--- config.mk ---
export PLATFORM = asap7
export DESIGN_NAME = imem_loader_flat
export DESIGN_NICKNAME = d
export VERILOG_FILES = /design/src/rtl/imem_loader_if.sv /design/src/rtl/imem_loader.sv /design/src/flat_wrapper.sv
export SDC_FILE = /design/constraint.sdc
export NUM_CORES = 1
export LEC_CHECK = 0
export BUFFER_PORTS_ARGS = -buffer_cell BUFx2_ASAP7_75t_R
export CAP_MARGIN = 25
export CELL_PAD_IN_SITES_DETAIL_PLACEMENT = 0
export CELL_PAD_IN_SITES_GLOBAL_PLACEMENT = 1
export CORE_AREA = 1.5 1.5 11.9 14.6
export CORNER = TC
export CTS_BUF_LIST = BUFx16f_ASAP7_75t_R
export DETAILED_ROUTE_END_ITERATION = 6
export DIE_AREA = 0 0 13.4 16.1
export PLACE_DENSITY = 0.82
export SETUP_SLACK_MARGIN = 10.0
export SLEW_MARGIN = 10
export SYNTH_ARGS = -nofsm -noshare
export SYNTH_HDL_FRONTEND = slang
export SYNTH_SLANG_ARGS = --single-unit
--- constraint.sdc ---
# times in ps, capacitances in fF
create_clock -name clk -period 920 [get_ports clk]
set_input_delay 138 -clock clk [delete_from_list [all_inputs] [get_ports clk]]
set_output_delay 138 -clock clk [all_outputs]
set_load 0.5 [all_outputs]
--- src/rtl/imem_loader_if.sv ---
`timescale 1ns/1ps
`default_nettype none
// ============================================================================
// Module   : imem_loader_if
// Purpose  : Byte-stream, instruction-memory write and status bundle for the
//            imem_loader program loader.
// Revision : 1.0 - initial release
// ============================================================================
interface imem_loader_if #(
  parameter int ADDR_W = 6,
  parameter int LEN_W  = 7
);
  logic              start;
  logic [ADDR_W-1:0] base_word;
  logic [LEN_W-1:0]  len;
  logic [7:0]        in_byte;
  logic              in_valid;
  logic              in_ready;
  logic              imem_we;
  logic [ADDR_W-1:0] imem_waddr;
  logic [31:0]       imem_wdata;
  logic              cpu_hold;
  logic              busy;
  logic              done;
  logic              err;

  modport master (
    output start, base_word, len, in_byte, in_valid,
    input  in_ready, imem_we, imem_waddr, imem_wdata, cpu_hold, busy, done, err
  );

  modport slave (
    input  start, base_word, len, in_byte, in_valid,
    output in_ready, imem_we, imem_waddr, imem_wdata, cpu_hold, busy, done, err
  );
endinterface
`default_nettype wire

--- src/rtl/imem_loader.sv ---
`timescale 1ns/1ps
`default_nettype none
// ============================================================================
// Module   : imem_loader
// Purpose  : Assembles a big-endian byte stream into 32-bit words, writes them
//            into instruction memory and holds the CPU until the image is in.
//            Define IMEM_LOADER_CHECKSUM_EN to require a trailing XOR byte.
// Revision : 1.0 - initial release
// ============================================================================
module imem_loader #(
  parameter int DEPTH   = 64,
  parameter int MAX_LEN = 64
) (
  input  logic          clk,
  input  logic          rst,
  imem_loader_if.slave  if_ldr
);

  localparam int c_AW = $clog2(DEPTH);

`ifdef IMEM_LOADER_CHECKSUM_EN
  typedef enum logic [2:0] {
    S_IDLE  = 3'd0,
    S_RECV  = 3'd1,
    S_WRITE = 3'd2,
    S_CHECK = 3'd3,
    S_FIN   = 3'd4
  } state_t;
`else
  typedef enum logic [2:0] {
    S_IDLE  = 3'd0,
    S_RECV  = 3'd1,
    S_WRITE = 3'd2,
    S_FIN   = 3'd4
  } state_t;
`endif

  state_t            r_state;
  logic [c_AW-1:0]   r_base;
  logic [6:0]        r_len;
  logic [6:0]        r_word_cnt;
  logic [1:0]        r_byte_cnt;
  logic [23:0]       r_shift;
  logic              r_in_ready;
  logic              r_we;
  logic [c_AW-1:0]   r_waddr;
  logic [31:0]       r_wdata;
  logic              r_busy;
  logic              r_done;
  logic              r_err;
`ifdef IMEM_LOADER_CHECKSUM_EN
  logic [7:0]        r_csum;
`endif

  logic              w_accept;
  logic              w_len_bad;
  logic              w_last;
  logic [c_AW-1:0]   w_waddr;

  assign w_accept  = if_ldr.in_valid && r_in_ready;
  assign w_len_bad = (if_ldr.len == 7'd0) || (32'(if_ldr.len) > 32'(MAX_LEN));
  assign w_last    = ((r_word_cnt + 7'd1) == r_len);
  // Truncation to the address width gives the modulo-DEPTH wrap for free.
  assign w_waddr   = r_base + r_word_cnt[c_AW-1:0];

  always_ff @(posedge clk or posedge rst) begin
    if (rst) begin
      r_state    <= S_IDLE;
      r_base     <= '0;
      r_len      <= '0;
      r_word_cnt <= '0;
      r_byte_cnt <= '0;
      r_shift    <= '0;
      r_in_ready <= 1'b0;
      r_we       <= 1'b0;
      r_waddr    <= '0;
      r_wdata    <= '0;
      r_busy     <= 1'b0;
      r_done     <= 1'b0;
      r_err      <= 1'b0;
`ifdef IMEM_LOADER_CHECKSUM_EN
      r_csum     <= '0;
`endif
    end else begin
      r_we   <= 1'b0;
      r_done <= 1'b0;
      case (r_state)
        S_IDLE: begin
          if (if_ldr.start) begin
            if (w_len_bad) begin
              r_err <= 1'b1;
            end else begin
              r_err      <= 1'b0;
              r_base     <= if_ldr.base_word;
              r_len      <= if_ldr.len;
              r_word_cnt <= '0;
              r_byte_cnt <= '0;
`ifdef IMEM_LOADER_CHECKSUM_EN
              r_csum     <= '0;
`endif
              r_state    <= S_RECV;
              r_busy     <= 1'b1;
              r_in_ready <= 1'b1;
            end
          end
        end

        S_RECV: begin
          if (w_accept) begin
            r_shift    <= {r_shift[15:0], if_ldr.in_byte};
            r_byte_cnt <= r_byte_cnt + 2'd1;
`ifdef IMEM_LOADER_CHECKSUM_EN
            r_csum     <= r_csum ^ if_ldr.in_byte;
`endif
            // Fourth byte completes the word; it lands in bits [7:0].
            if (r_byte_cnt == 2'd3) begin
              r_state    <= S_WRITE;
              r_in_ready <= 1'b0;
              r_we       <= 1'b1;
              r_waddr    <= w_waddr;
              r_wdata    <= {r_shift, if_ldr.in_byte};
            end
          end
        end

        S_WRITE: begin
          r_word_cnt <= r_word_cnt + 7'd1;
          if (w_last) begin
`ifdef IMEM_LOADER_CHECKSUM_EN
            r_state    <= S_CHECK;
            r_in_ready <= 1'b1;
`else
            r_state    <= S_FIN;
            r_done     <= 1'b1;
`endif
          end else begin
            r_state    <= S_RECV;
            r_in_ready <= 1'b1;
          end
        end

`ifdef IMEM_LOADER_CHECKSUM_EN
        S_CHECK: begin
          if (w_accept) begin
            r_in_ready <= 1'b0;
            if (if_ldr.in_byte != r_csum) begin
              r_err   <= 1'b1;
              r_busy  <= 1'b0;
              r_state <= S_IDLE;
            end else begin
              r_done  <= 1'b1;
              r_state <= S_FIN;
            end
          end
        end
`endif

        S_FIN: begin
          r_busy  <= 1'b0;
          r_state <= S_IDLE;
        end

        default: begin
          r_busy     <= 1'b0;
          r_in_ready <= 1'b0;
          r_state    <= S_IDLE;
        end
      endcase
    end
  end

  assign if_ldr.in_ready   = r_in_ready;
  assign if_ldr.imem_we    = r_we;
  assign if_ldr.imem_waddr = r_waddr;
  assign if_ldr.imem_wdata = r_wdata;
  assign if_ldr.busy       = r_busy;
  assign if_ldr.cpu_hold   = r_busy;
  assign if_ldr.done       = r_done;
  assign if_ldr.err        = r_err;

endmodule
`default_nettype wire
--- src/flat_wrapper.sv ---
// flat-port wrapper written by rule: the top's interface ports become plain ports
module imem_loader_flat 
#(
  parameter int DEPTH   = 64,
  parameter int MAX_LEN = 64
)
  (clk, rst, if_ldr_start, if_ldr_base_word, if_ldr_len, if_ldr_in_byte, if_ldr_in_valid, if_ldr_in_ready, if_ldr_imem_we, if_ldr_imem_waddr, if_ldr_imem_wdata, if_ldr_cpu_hold, if_ldr_busy, if_ldr_done, if_ldr_err);
  imem_loader_if if_ldr_i ();
  input  logic clk;
  input  logic rst;
  input wire logic [$bits(if_ldr_i.start)-1:0] if_ldr_start;
  input wire logic [$bits(if_ldr_i.base_word)-1:0] if_ldr_base_word;
  input wire logic [$bits(if_ldr_i.len)-1:0] if_ldr_len;
  input wire logic [$bits(if_ldr_i.in_byte)-1:0] if_ldr_in_byte;
  input wire logic [$bits(if_ldr_i.in_valid)-1:0] if_ldr_in_valid;
  output wire logic [$bits(if_ldr_i.in_ready)-1:0] if_ldr_in_ready;
  output wire logic [$bits(if_ldr_i.imem_we)-1:0] if_ldr_imem_we;
  output wire logic [$bits(if_ldr_i.imem_waddr)-1:0] if_ldr_imem_waddr;
  output wire logic [$bits(if_ldr_i.imem_wdata)-1:0] if_ldr_imem_wdata;
  output wire logic [$bits(if_ldr_i.cpu_hold)-1:0] if_ldr_cpu_hold;
  output wire logic [$bits(if_ldr_i.busy)-1:0] if_ldr_busy;
  output wire logic [$bits(if_ldr_i.done)-1:0] if_ldr_done;
  output wire logic [$bits(if_ldr_i.err)-1:0] if_ldr_err;
  assign if_ldr_i.start = if_ldr_start;
  assign if_ldr_i.base_word = if_ldr_base_word;
  assign if_ldr_i.len = if_ldr_len;
  assign if_ldr_i.in_byte = if_ldr_in_byte;
  assign if_ldr_i.in_valid = if_ldr_in_valid;
  assign if_ldr_in_ready = if_ldr_i.in_ready;
  assign if_ldr_imem_we = if_ldr_i.imem_we;
  assign if_ldr_imem_waddr = if_ldr_i.imem_waddr;
  assign if_ldr_imem_wdata = if_ldr_i.imem_wdata;
  assign if_ldr_cpu_hold = if_ldr_i.cpu_hold;
  assign if_ldr_busy = if_ldr_i.busy;
  assign if_ldr_done = if_ldr_i.done;
  assign if_ldr_err = if_ldr_i.err;
  imem_loader #(.DEPTH(DEPTH), .MAX_LEN(MAX_LEN)) u_core (.clk(clk), .rst(rst), .if_ldr(if_ldr_i));
endmodule
==> results of run 1 <==
## routing by layer
| metal | routed length (um) | global-route usage, % | vias up |
|---|---|---|---|
| M1 | - | - | 1567 |
| M2 | 407 | 13.9 | 2228 |
| M3 | 589 | 13.9 | 170 |
| M4 | 70 | 1.76 | 52 |
| M5 | 44 | 2.39 | 0 |
| M6 | 0 | 0 | 0 |
| M7 | 0 | 0 | - |
## flip-flops by register name, summed over array words and instances (netlist names), 2 cells and up
name                      flops
u_core.if_ldr.imem_wdata     32
u_core.r_shift               24
u_core.r_len                  7
u_core.r_word_cnt             7
u_core.if_ldr.imem_waddr      6
u_core.r_base                 6
u_core.r_state                3
u_core.r_byte_cnt             2
## final cells by class
type                            count  area (um2)  share of cell area [%]
Clock buffer                        9        2.89                    3.61
Clock inverter                      7        1.02                    1.28
Inverter                           61        2.76                    3.45
Multi-Input combinational cell    250        26.4                    33.0
Sequential cell                    92        34.9                    43.6
Tap cell                           96        2.80                    3.50
Tie cell                           92        4.02                    5.03
Timing Repair Buffer               71        5.22                    6.53
## cells in the mapped netlist
master / count
AND2x2: 23
AND3x1: 8
AND4x1: 3
AND5x1: 3
AO21x1: 10
AO22x1: 1
AO31x2: 1
AO32x1: 3
AOI21x1: 19
BUFx12f: 2
BUFx2: 10
BUFx3: 7
BUFx6f: 4
DFFASRHQNx1: 92
FAx1: 3
INVx1: 60
INVx5: 1
MAJx2: 2
NAND2x1: 50
NAND2x2: 1
NAND3x1: 4
NOR2x1: 4
NOR3x1: 1
OA211x2: 2
OA21x2: 61
OA31x2: 3
OAI21x1: 5
OR2x2: 17
OR3x1: 4
OR3x2: 1
OR4x1: 5
OR5x1: 1
TIEHIx1: 1
XNOR2x2: 13
XOR2x2: 2
## cell families after synthesis
group | after synthesis | synth area share (%)
adder cells (fa/ha/maj) | 5 | 1.32
other | 1 | 0.0658
flip-flops | 92 | 52.5
AND/OR/NAND/NOR | 125 | 17.5
buffers and inverters | 84 | 7.79
AO/OA/AOI/OAI | 105 | 17.3
XOR/XNOR | 15 | 3.62
## critical path: stages
cell and delay [ps]:
BUFx2 15, INVx1 10, OR4x1 38, BUFx3 45
OR3x2 71, INVx5 60, OA21x2 40
## power groups by stage
stage / Sequential [mW] / Combinational (mW) / Clock [mW]
after floorplan: 0.224 / 0.154 / 0
after global placement: 0.230 / 0.189 / 0
after detailed placement: 0.230 / 0.192 / 0
after CTS: 0.228 / 0.192 / 0.122
after global routing: 0.231 / 0.202 / 0.126
final: 0.227 / 0.190 / 0.121
## worst paths after layout
check,to,slack (ps),cells after the start
worst min-delay path,u_core.if_ldr.busy$_DFFE_PP0P_,57,1
worst min register to register,u_core.if_ldr.busy$_DFFE_PP0P_,57,1
worst max-delay path,u_core.if_ldr.imem_wdata[29]$_DFFE_PP0P_,506,7
min in group asynchronous,u_core.if_ldr.imem_wdata[29]$_DFFE_PP0P_,116,2
max in group asynchronous,u_core.r_len[4]$_DFFE_PP0P_,662,3
worst max register to register,u_core.if_ldr.imem_wdata[29]$_DFFE_PP0P_,519,6
## per-stage QoR
step	total power, mW	hold WS (ps)	setup WS (ps)
floorplan	0.378	55.0	539
finish	0.538	56.7	506
detailed placement	0.421	57.7	461
CTS	0.542	57.4	510
global placement	0.419	57.5	467
global route	0.559	59.4	493
==> impl_metrics.env, run 1 <==
export IMPL_clk_path_buf_depth=2
export IMPL_synth_top_cells_by_area="DFFASRHQNx1 (52%), OA21x2 (9.4%), NAND2x1 (6.6%)"
export IMPL_fill_cells=743
export IMPL_wire_per_inst_um=1.64
export IMPL_cts_root_buf="BUFx16f"
export IMPL_combPwrFrac_pct=35.2
export IMPL_synth_cells=427
export IMPL_finalCriticalPeriod_ps=414
export IMPL_cts_buffers=9
export IMPL_fp_row_count=48
export IMPL_fin_cells=678
export IMPL_fin_skew_ps=3.79
export IMPL_synth_top_area_share_pct=52.5
export IMPL_cts_hold_buf=0
export IMPL_switching_share_pct=31.3
export IMPL_reg2reg_from="u_core.r_state[1]$_DFFE_PP0P_"
export IMPL_yosysSeqAreaShare_pct=52.5
export IMPL_drv_slew=0
export IMPL_ys_warn_count=1
export IMPL_pwr_share_seq_pct=42.2
export IMPL_worstPathMaxFanout=64
export IMPL_crit_path_end_kind="flip-flop"
export IMPL_grt_remaining_overflow=0
export IMPL_grt_pass1_wl_um=1860
export IMPL_tns_ps=0
export IMPL_worstHoldStart="u_core.if_ldr.busy$_DFFE_PP0P_"
export IMPL_ant_nets=0
export IMPL_ir_drop_mv=2.58
export IMPL_min_path_type="reg2reg"
export IMPL_drive_above_1_share_pct=36.8
export IMPL_syn_to_final_growth_pct=20.3
export IMPL_report_final_hold_viol_count=0
export IMPL_period_share_pct=45.0
export IMPL_crit_start="if_ldr_in_valid"
export IMPL_grt_setup_unrepaired="false"
export IMPL_p_sw_uw=168
export IMPL_post_cts_setup_buffers=0
export IMPL_leakage_nw=54.1
export IMPL_port_buffers=68
export IMPL_io_pins=69
export IMPL_crit_arrival_ps=441
export IMPL_numClockSinks=92
export IMPL_slew_headroom_pct=44.4
export IMPL_place_area_um2=76.1
export IMPL_dpl_cell_count=662
export IMPL_die_w_um=13.4
export IMPL_place_gp_congestion=0.549
export IMPL_initial_core_util_pct=49.5
export IMPL_postLayoutCellArea_um2=80.0
export IMPL_synth_area_per_cell_um2=0.156
export IMPL_tightest_slew_ps=178
export IMPL_route_detailed_drc=0
export IMPL_dieArea_um2=216
export IMPL_drv_cap=0
export IMPL_insertion_delay_ps=48
export IMPL_p_int_uw=370
export IMPL_outcome="complete, no violations"
export IMPL_htree_levels=3
export IMPL_routed_wl_um=1110
export IMPL_nets=605
export IMPL_grt_use_total_pct=6.56
export IMPL_synthDistinctLibCells=35
export IMPL_startpoint_type="input port"
export IMPL_setup_violations=0
export IMPL_syn_cell_area_um2=66.5
export IMPL_clk_pin_slew_ps=12
export IMPL_drt_pass1_iterations=2
export IMPL_final_cell_mix="DFFASRHQNx1 (92), TIEHIx1 (92), BUFx2 (68)"
export IMPL_utilization_pct=59.5
export IMPL_n_antenna_cell=0
export IMPL_grt_pass1_vias=3954
export IMPL_synth_top_area_cell="DFFASRHQNx1"
export IMPL_vias_per_cell=5.92
export IMPL_fmax_ghz=2.42
export IMPL_drtIter0Drc=118
export IMPL_power_share_clock_pct=22.5
export IMPL_dpl_hpwl_um=846
export IMPL_cts_resized=0
export IMPL_power_density_nw_per_um2=6730
export IMPL_cp_data_required_time_ps=947
export IMPL_ys_ff_latch=92
export IMPL_die_h_um=16.1
export IMPL_grt_max_degree=65
export IMPL_cts_tree="built"
export IMPL_vias=4017
export IMPL_fp_coreArea_um2=134
export IMPL_worstSetupPathType="in2reg"
No activity file was read; power rests on OpenSTA's default activity.
==> inputs of run 2 (changes only) <==
--- a/config.mk
+++ b/config.mk
@@ -5,16 +5,17 @@
 export SDC_FILE = /design/constraint.sdc
 export NUM_CORES = 1
 export LEC_CHECK = 0
+export ABC_AREA = 1
 export BUFFER_PORTS_ARGS = -buffer_cell BUFx2_ASAP7_75t_R
 export CAP_MARGIN = 25
 export CELL_PAD_IN_SITES_DETAIL_PLACEMENT = 0
 export CELL_PAD_IN_SITES_GLOBAL_PLACEMENT = 1
-export CORE_AREA = 1.5 1.5 11.9 14.6
+export CORE_AREA = 1.5 1.5 13 16
 export CORNER = TC
 export CTS_BUF_LIST = BUFx16f_ASAP7_75t_R
 export DETAILED_ROUTE_END_ITERATION = 6
-export DIE_AREA = 0 0 13.4 16.1
-export PLACE_DENSITY = 0.82
+export DIE_AREA = 0 0 14.5 17.5
+export PLACE_DENSITY = 0.73
 export SETUP_SLACK_MARGIN = 10.0
 export SLEW_MARGIN = 10
 export SYNTH_ARGS = -nofsm -noshare
==> constraint.sdc (replaced) <==
# times in ps, capacitances in fF
create_clock -name clk -period 370 [get_ports clk]
set_input_delay 55.5 -clock clk [delete_from_list [all_inputs] [get_ports clk]]
set_output_delay 55.5 -clock clk [all_outputs]
set_load 0.5 [all_outputs]
==> impl_metrics.env, run 2 <==
export IMPL_outcome="complete, no violations"
export IMPL_drtIter0Drc=72
export IMPL_period_share_pct=86.8
export IMPL_synth_top_area_cell="DFFASRHQNx1"
export IMPL_dieArea_um2=254
export IMPL_p_total_mw=1.39
export IMPL_min_path_type="in2reg"
export IMPL_utilization_pct=50.3
export IMPL_grt_pass1_wl_um=1950
export IMPL_synth_top_cells_by_area="DFFASRHQNx1 (52%), NOR2x1 (10%), AO21x1 (8.7%)"
export IMPL_initial_core_util_pct=41.3
export IMPL_routed_wl_um=1170
export IMPL_grt_setup_unrepaired="false"
export IMPL_crit_path_end_kind="flip-flop"
export IMPL_crit_arrival_ps=363
export IMPL_fill_cells=871
export IMPL_fp_row_count=53
export IMPL_fin_ws_ps=48.7
export IMPL_ys_flop_type="DFFASRHQNx1"
export IMPL_die_h_um=17.5
export IMPL_reg2reg_slack_ps=49
export IMPL_fmax_ghz=3.11
export IMPL_crit_chain="NOR2x1 -> INVx1 -> NOR2x2 -> INVx3 -> NAND2x2 -> XOR2x1 -> NOR2x1 -> NAND2x2 -> OAI21x1 -> OAI21x1"
export IMPL_htree_levels=3
export IMPL_report_final_hold_viol_count=0
export IMPL_ir_drop_mv=3.71
export IMPL_cts_resized=0
export IMPL_synthDistinctLibCells=30
export IMPL_power_density_nw_per_um2=16800
export IMPL_drive_above_1_share_pct=21.5
export IMPL_cts_tree="built"
export IMPL_insertion_delay_ps=50
export IMPL_fin_skew_ps=4.84
export IMPL_worst_path_buf_inv=2
export IMPL_place_ws_ps=51.1
export IMPL_yosys_top_cells_count="DFFASRHQNx1 (92), INVx1 (86), NOR2x1 (78)"
export IMPL_wire_per_inst_um=1.58
export IMPL_syn_cell_area_um2=67.7
export IMPL_fp_coreArea_um2=164
export IMPL_synth_area_per_cell_um2=0.145
export IMPL_yosysSeqAreaShare_pct=51.5
export IMPL_fin_cells=738
export IMPL_cts_buffers=9
export IMPL_leakage_nw=52.0
export IMPL_grt_remaining_overflow=0
export IMPL_cts_hold_buf=0
export IMPL_vias_per_cell=5.60
export IMPL_dpl_hpwl_um=885
export IMPL_cpPeakStageDelay_ps=89
export IMPL_vias=4133
export IMPL_dpl_cell_count=722
export IMPL_route_detailed_drc=0
export IMPL_final_cell_mix="DFFASRHQNx1 (92), TIEHIx1 (92), INVx1 (85)"
export IMPL_drv_slew=0
export IMPL_worstSetupPathType="reg2reg"
export IMPL_tightest_slew_ps=130
export IMPL_setup_violations=0
export IMPL_drt_pass1_iterations=2
export IMPL_nets=655
export IMPL_io_pins=69
export IMPL_slowest_stage="DFFASRHQNx1"
export IMPL_grt_max_degree=50
export IMPL_grt_use_total_pct=5.96
export IMPL_slew_headroom_pct=59.5
export IMPL_synth_cells=467
export IMPL_clk_pin_slew_ps=13
export IMPL_die_w_um=14.5
export IMPL_numClockSinks=92
export IMPL_cp_data_required_time_ps=412
export IMPL_n_antenna_cell=0
export IMPL_ys_ff_latch=92
export IMPL_async_flop_share_pct=100
export IMPL_synth_top_area_share_pct=51.5
export IMPL_clk_path_buf_depth=2
export IMPL_tns_ps=0
export IMPL_post_cts_setup_buffers=0
export IMPL_largest_reg_flops=32
export IMPL_drv_cap=0
export IMPL_grt_pass1_vias=3998
export IMPL_yosysMostFrequentCell="DFFASRHQNx1"
export IMPL_ant_nets=0
export IMPL_crit_family="simple AND/OR/NAND/NOR gates"
export IMPL_syn_to_final_growth_pct=21.8
export IMPL_finalCriticalPeriod_ps=321
export IMPL_worstPathMaxFanout=6
export IMPL_cts_root_buf="BUFx16f"
export IMPL_place_gp_congestion=0.506
export IMPL_port_buffers=68
export IMPL_ys_warn_count=1
export IMPL_startpoint_type="flip-flop"
## run 2: worst register-to-register path, delay by kind of cell (launching register included)
family          cells  stage delay (ps)
buf+inv             2               50
flops               1               89
compound gates      2               37
xor+xnor            1               28
simple gates        5              109
## run 2: where the power goes
part	total (mW)	switching (mW)	internal, mW
registers	0.555	0.100	0.455
logic	0.528	0.250	0.278
clock network	0.304	0.128	0.176
## run 2: stage by stage
stage	hold WS, ps	area [um2]
finish	29.4	82.4
global route	27.2	82.4
CTS	27.4	82.4
detailed placement	57.4	78.9
global placement	56.8	78.9
floorplan	55.1	71.7
## run 2: area by class of cell
cell class / instances / area [um2] / area share, %
flip-flops and latches: 92 / 34.9 / 42.3
multi-input cells: 265 / 27.0 / 32.8
repair buffers: 78 / 5.95 / 7.21
tie cells: 92 / 4.02 / 4.88
inverters: 89 / 3.98 / 4.83
well taps: 106 / 3.09 / 3.75
clock buffers: 9 / 2.89 / 3.50
clock inverters: 7 / 0.627 / 0.760
## run 2: cell families (layout without fill, tap and decap cells)
logic type,after synthesis,after routing,share of synthesized area [%]
other,1,92,0.0646
and+or+nand+nor,137,137,19.7
AOI/OAI and AO/OA,114,114,16.7
adders and majority gates,3,3,0.905
buffers and inverters,109,183,8.49
DFF,92,92,51.5
xor gates and xnor gates,11,11,2.63
## run 2: per-layer routing
layer | GRT usage [%] | vias up | wire, um
M7 | 0 | - | 0
M6 | 0 | 0 | 0
M5 | 1.94 | 0 | 41
M4 | 2.03 | 46 | 77
M3 | 11.9 | 159 | 581
M2 | 13.4 | 2273 | 469
M1 | - | 1655 | -
## run 2: worst paths after layout
path                                                       start                                 end  depth (start not counted)
worst max-delay path            u_core.r_word_cnt[4]$_DFFE_PP0P_  u_core.if_ldr.in_ready$_DFFE_PP0P_                         10
worst min-delay path                           if_ldr_in_byte[1]       u_core.r_shift[1]$_DFFE_PP0P_                          2
worst max register to register  u_core.r_word_cnt[4]$_DFFE_PP0P_  u_core.if_ldr.in_ready$_DFFE_PP0P_                         10
worst min register to register    u_core.if_ldr.busy$_DFFE_PP0P_      u_core.if_ldr.busy$_DFFE_PP0P_                          1
max in group asynchronous                                    rst        u_core.r_base[0]$_DFFE_PP0P_                          3
min in group asynchronous                                    rst       u_core.r_shift[2]$_DFFE_PP0P_                          2
==> inputs of run 3 (changes only) <==
--- a/config.mk
+++ b/config.mk
@@ -5,17 +5,16 @@
 export SDC_FILE = /design/constraint.sdc
 export NUM_CORES = 1
 export LEC_CHECK = 0
-export ABC_AREA = 1
 export BUFFER_PORTS_ARGS = -buffer_cell BUFx2_ASAP7_75t_R
 export CAP_MARGIN = 25
 export CELL_PAD_IN_SITES_DETAIL_PLACEMENT = 0
 export CELL_PAD_IN_SITES_GLOBAL_PLACEMENT = 1
-export CORE_AREA = 1.5 1.5 13 16
+export CORE_AREA = 1 1 12.3 15.3
 export CORNER = TC
 export CTS_BUF_LIST = BUFx16f_ASAP7_75t_R
 export DETAILED_ROUTE_END_ITERATION = 6
-export DIE_AREA = 0 0 14.5 17.5
-export PLACE_DENSITY = 0.73
+export DIE_AREA = 0 0 13.3 16.3
+export PLACE_DENSITY = 0.74
 export SETUP_SLACK_MARGIN = 10.0
 export SLEW_MARGIN = 10
 export SYNTH_ARGS = -nofsm -noshare
==> impl_metrics.env, run 3 (same netlist as run 1, synthesis figures left out) <==
export IMPL_die_h_um=16.3
export IMPL_route_detailed_drc=0
export IMPL_clk_pin_slew_ps=12
export IMPL_worstHoldStart="if_ldr_base_word[2]"
export IMPL_finalCriticalPeriod_ps=348
export IMPL_cts_buffers=9
export IMPL_dieArea_um2=217
export IMPL_fp_row_count=52
export IMPL_fmax_ghz=2.88
export IMPL_fin_skew_ps=5.10
export IMPL_reg2reg_slack_ps=22
export IMPL_die_w_um=13.3
export IMPL_period_share_pct=93.9
export IMPL_cts_tree="built"
export IMPL_tightest_slew_ps=153
export IMPL_ir_drop_mv=10.3
export IMPL_worstPathMaxFanout=3
export IMPL_crit_path_end_kind="flip-flop"
export IMPL_vias_per_cell=5.90
export IMPL_outcome="complete, no violations"
export IMPL_n_antenna_cell=0
export IMPL_power_density_nw_per_um2=16600
export IMPL_drtIter0Drc=120
export IMPL_leakage_nw=55.0
export IMPL_hold_path_end="u_core.r_base[2]$_DFFE_PP0P_"
export IMPL_ant_nets=0
export IMPL_worstSetupPathType="reg2reg"
export IMPL_dr_wl_m4_um=46
export IMPL_cts_hold_buf=0
export IMPL_nets=610
export IMPL_final_cell_mix="DFFASRHQNx1 (92), TIEHIx1 (92), BUFx2 (68)"
export IMPL_crit_arrival_ps=376
export IMPL_cp_data_required_time_ps=398
export IMPL_wl_m2_um=439
export IMPL_fin_cells=690
export IMPL_insertion_delay_ps=48
export IMPL_grt_remaining_overflow=0
export IMPL_wire_per_inst_um=1.65
export IMPL_post_cts_setup_buffers=0
export IMPL_grt_pass1_wl_um=1880
export IMPL_startpoint_type="flip-flop"
export IMPL_drt_pass1_iterations=3
export IMPL_clk_path_buf_depth=2
export IMPL_report_final_hold_viol_count=0
export IMPL_min_path_cells=2
export IMPL_fill_cells=823
export IMPL_drv_slew=0
export IMPL_routed_wl_um=1140
export IMPL_multiInputGateArea_um2=26.4
export IMPL_grt_pass1_vias=4031
export IMPL_largest_reg_flops=32
export IMPL_reg2reg_from="u_core.r_base[0]$_DFFE_PP0P_"
export IMPL_utilization_pct=50.8
export IMPL_setup_violations=0
export IMPL_r2r_end="u_core.if_ldr.imem_waddr[5]$_DFFE_PP0P_"
export IMPL_dpl_cell_count=675
export IMPL_dr_wl_m3_um=606
export IMPL_min_path_type="in2reg"
export IMPL_grt_setup_unrepaired="false"
export IMPL_numClockSinks=92
export IMPL_seqCellArea_um2=34.9
export IMPL_port_buffers=68
export IMPL_vias=4070
export IMPL_syn_to_final_growth_pct=20.6
export IMPL_slew_headroom_pct=52.2
export IMPL_grt_use_total_pct=6.69
export IMPL_tns_ps=0
export IMPL_initial_core_util_pct=42.2
export IMPL_place_gp_congestion=0.526
export IMPL_grt_max_degree=65
export IMPL_topRoutingLayerUsed="M5"
export IMPL_drv_cap=0
export IMPL_cts_resized=0
export IMPL_cts_root_buf="BUFx16f"
export IMPL_fp_coreArea_um2=158
export IMPL_worst_r2r_cell_count=10
export IMPL_htree_levels=3
export IMPL_dpl_hpwl_um=829
export IMPL_drive_above_1_share_pct=37.2
export IMPL_io_pins=69
## run 3: cell count changes in the layout (fill, tap and decap cells not counted), moves of 19 or more
cell	before	now
NAND2x1	28	50
NOR2x1	78	4
AND2x2	4	23
OA21x2	15	61
INVx1	85	60
AO21x1	67	10
## run 3: per-layer routing
| layer | vias up | GRT usage, % |
|---|---|---|
| M2 | 2322 | 13.9 |
| M1 | 1576 | - |
| M6 | 0 | 0 |
| M3 | 127 | 14.6 |
| M4 | 45 | 2.01 |
| M7 | - | 0 |
| M5 | 0 | 2.14 |
## run 3: how the worst max path moves through the flow
stage                                     start                                      end  cells past startpoint
2_1_floorplan  u_core.r_word_cnt[0]$_DFFE_PP0P_  u_core.if_ldr.imem_waddr[5]$_DFFE_PP0P_                     12
3_3_place_gp       u_core.r_base[0]$_DFFE_PP0P_  u_core.if_ldr.imem_waddr[5]$_DFFE_PP0P_                     10
3_5_place_dp       u_core.r_base[0]$_DFFE_PP0P_  u_core.if_ldr.imem_waddr[5]$_DFFE_PP0P_                     10
4_1_cts            u_core.r_base[0]$_DFFE_PP0P_  u_core.if_ldr.imem_waddr[5]$_DFFE_PP0P_                     10
5_1_grt            u_core.r_base[0]$_DFFE_PP0P_  u_core.if_ldr.imem_waddr[5]$_DFFE_PP0P_                     10
6_report           u_core.r_base[0]$_DFFE_PP0P_  u_core.if_ldr.imem_waddr[5]$_DFFE_PP0P_                     10
## run 3: per-stage QoR
step	instance area [um2]	setup slack (ps)	hold WS, ps	power [mW]
after detailed placement	76.9	25.6	57.4	1.05
after global placement	76.9	26.7	57.8	1.05
after CTS	80.2	21.6	29.6	1.34
after floorplan	70.6	10.7	55.0	0.941
final	80.2	22.4	30.7	1.33
after global routing	80.2	12.0	28.6	1.38
## run 3: power by group
group	switching, mW	total (mW)	internal, mW	leakage (nW)
clock network	0.117	0.289	0.172	5.01
registers	0.0880	0.561	0.473	16.8
logic	0.206	0.479	0.273	33.3
## run 3: worst max-delay path, stage by stage, from the launching register on
cell         delay (ps)
DFFASRHQNx1          67
OR2x2                36
MAJx2                30
MAJx2                29
INVx2                 9
FAx1                 21
FAx1                 30
XNOR2x2              42
XNOR2x2              28
AND2x2               19
AO21x1               15
## run 3: final cells by class
type	instances	area share, %
flip-flops and latches	92	43.5
multi-input cells	250	32.9
repair buffers	76	7.20
tie cells	92	5.02
well taps	104	3.78
clock buffers	9	3.60
inverters	61	3.46
clock inverters	6	0.509
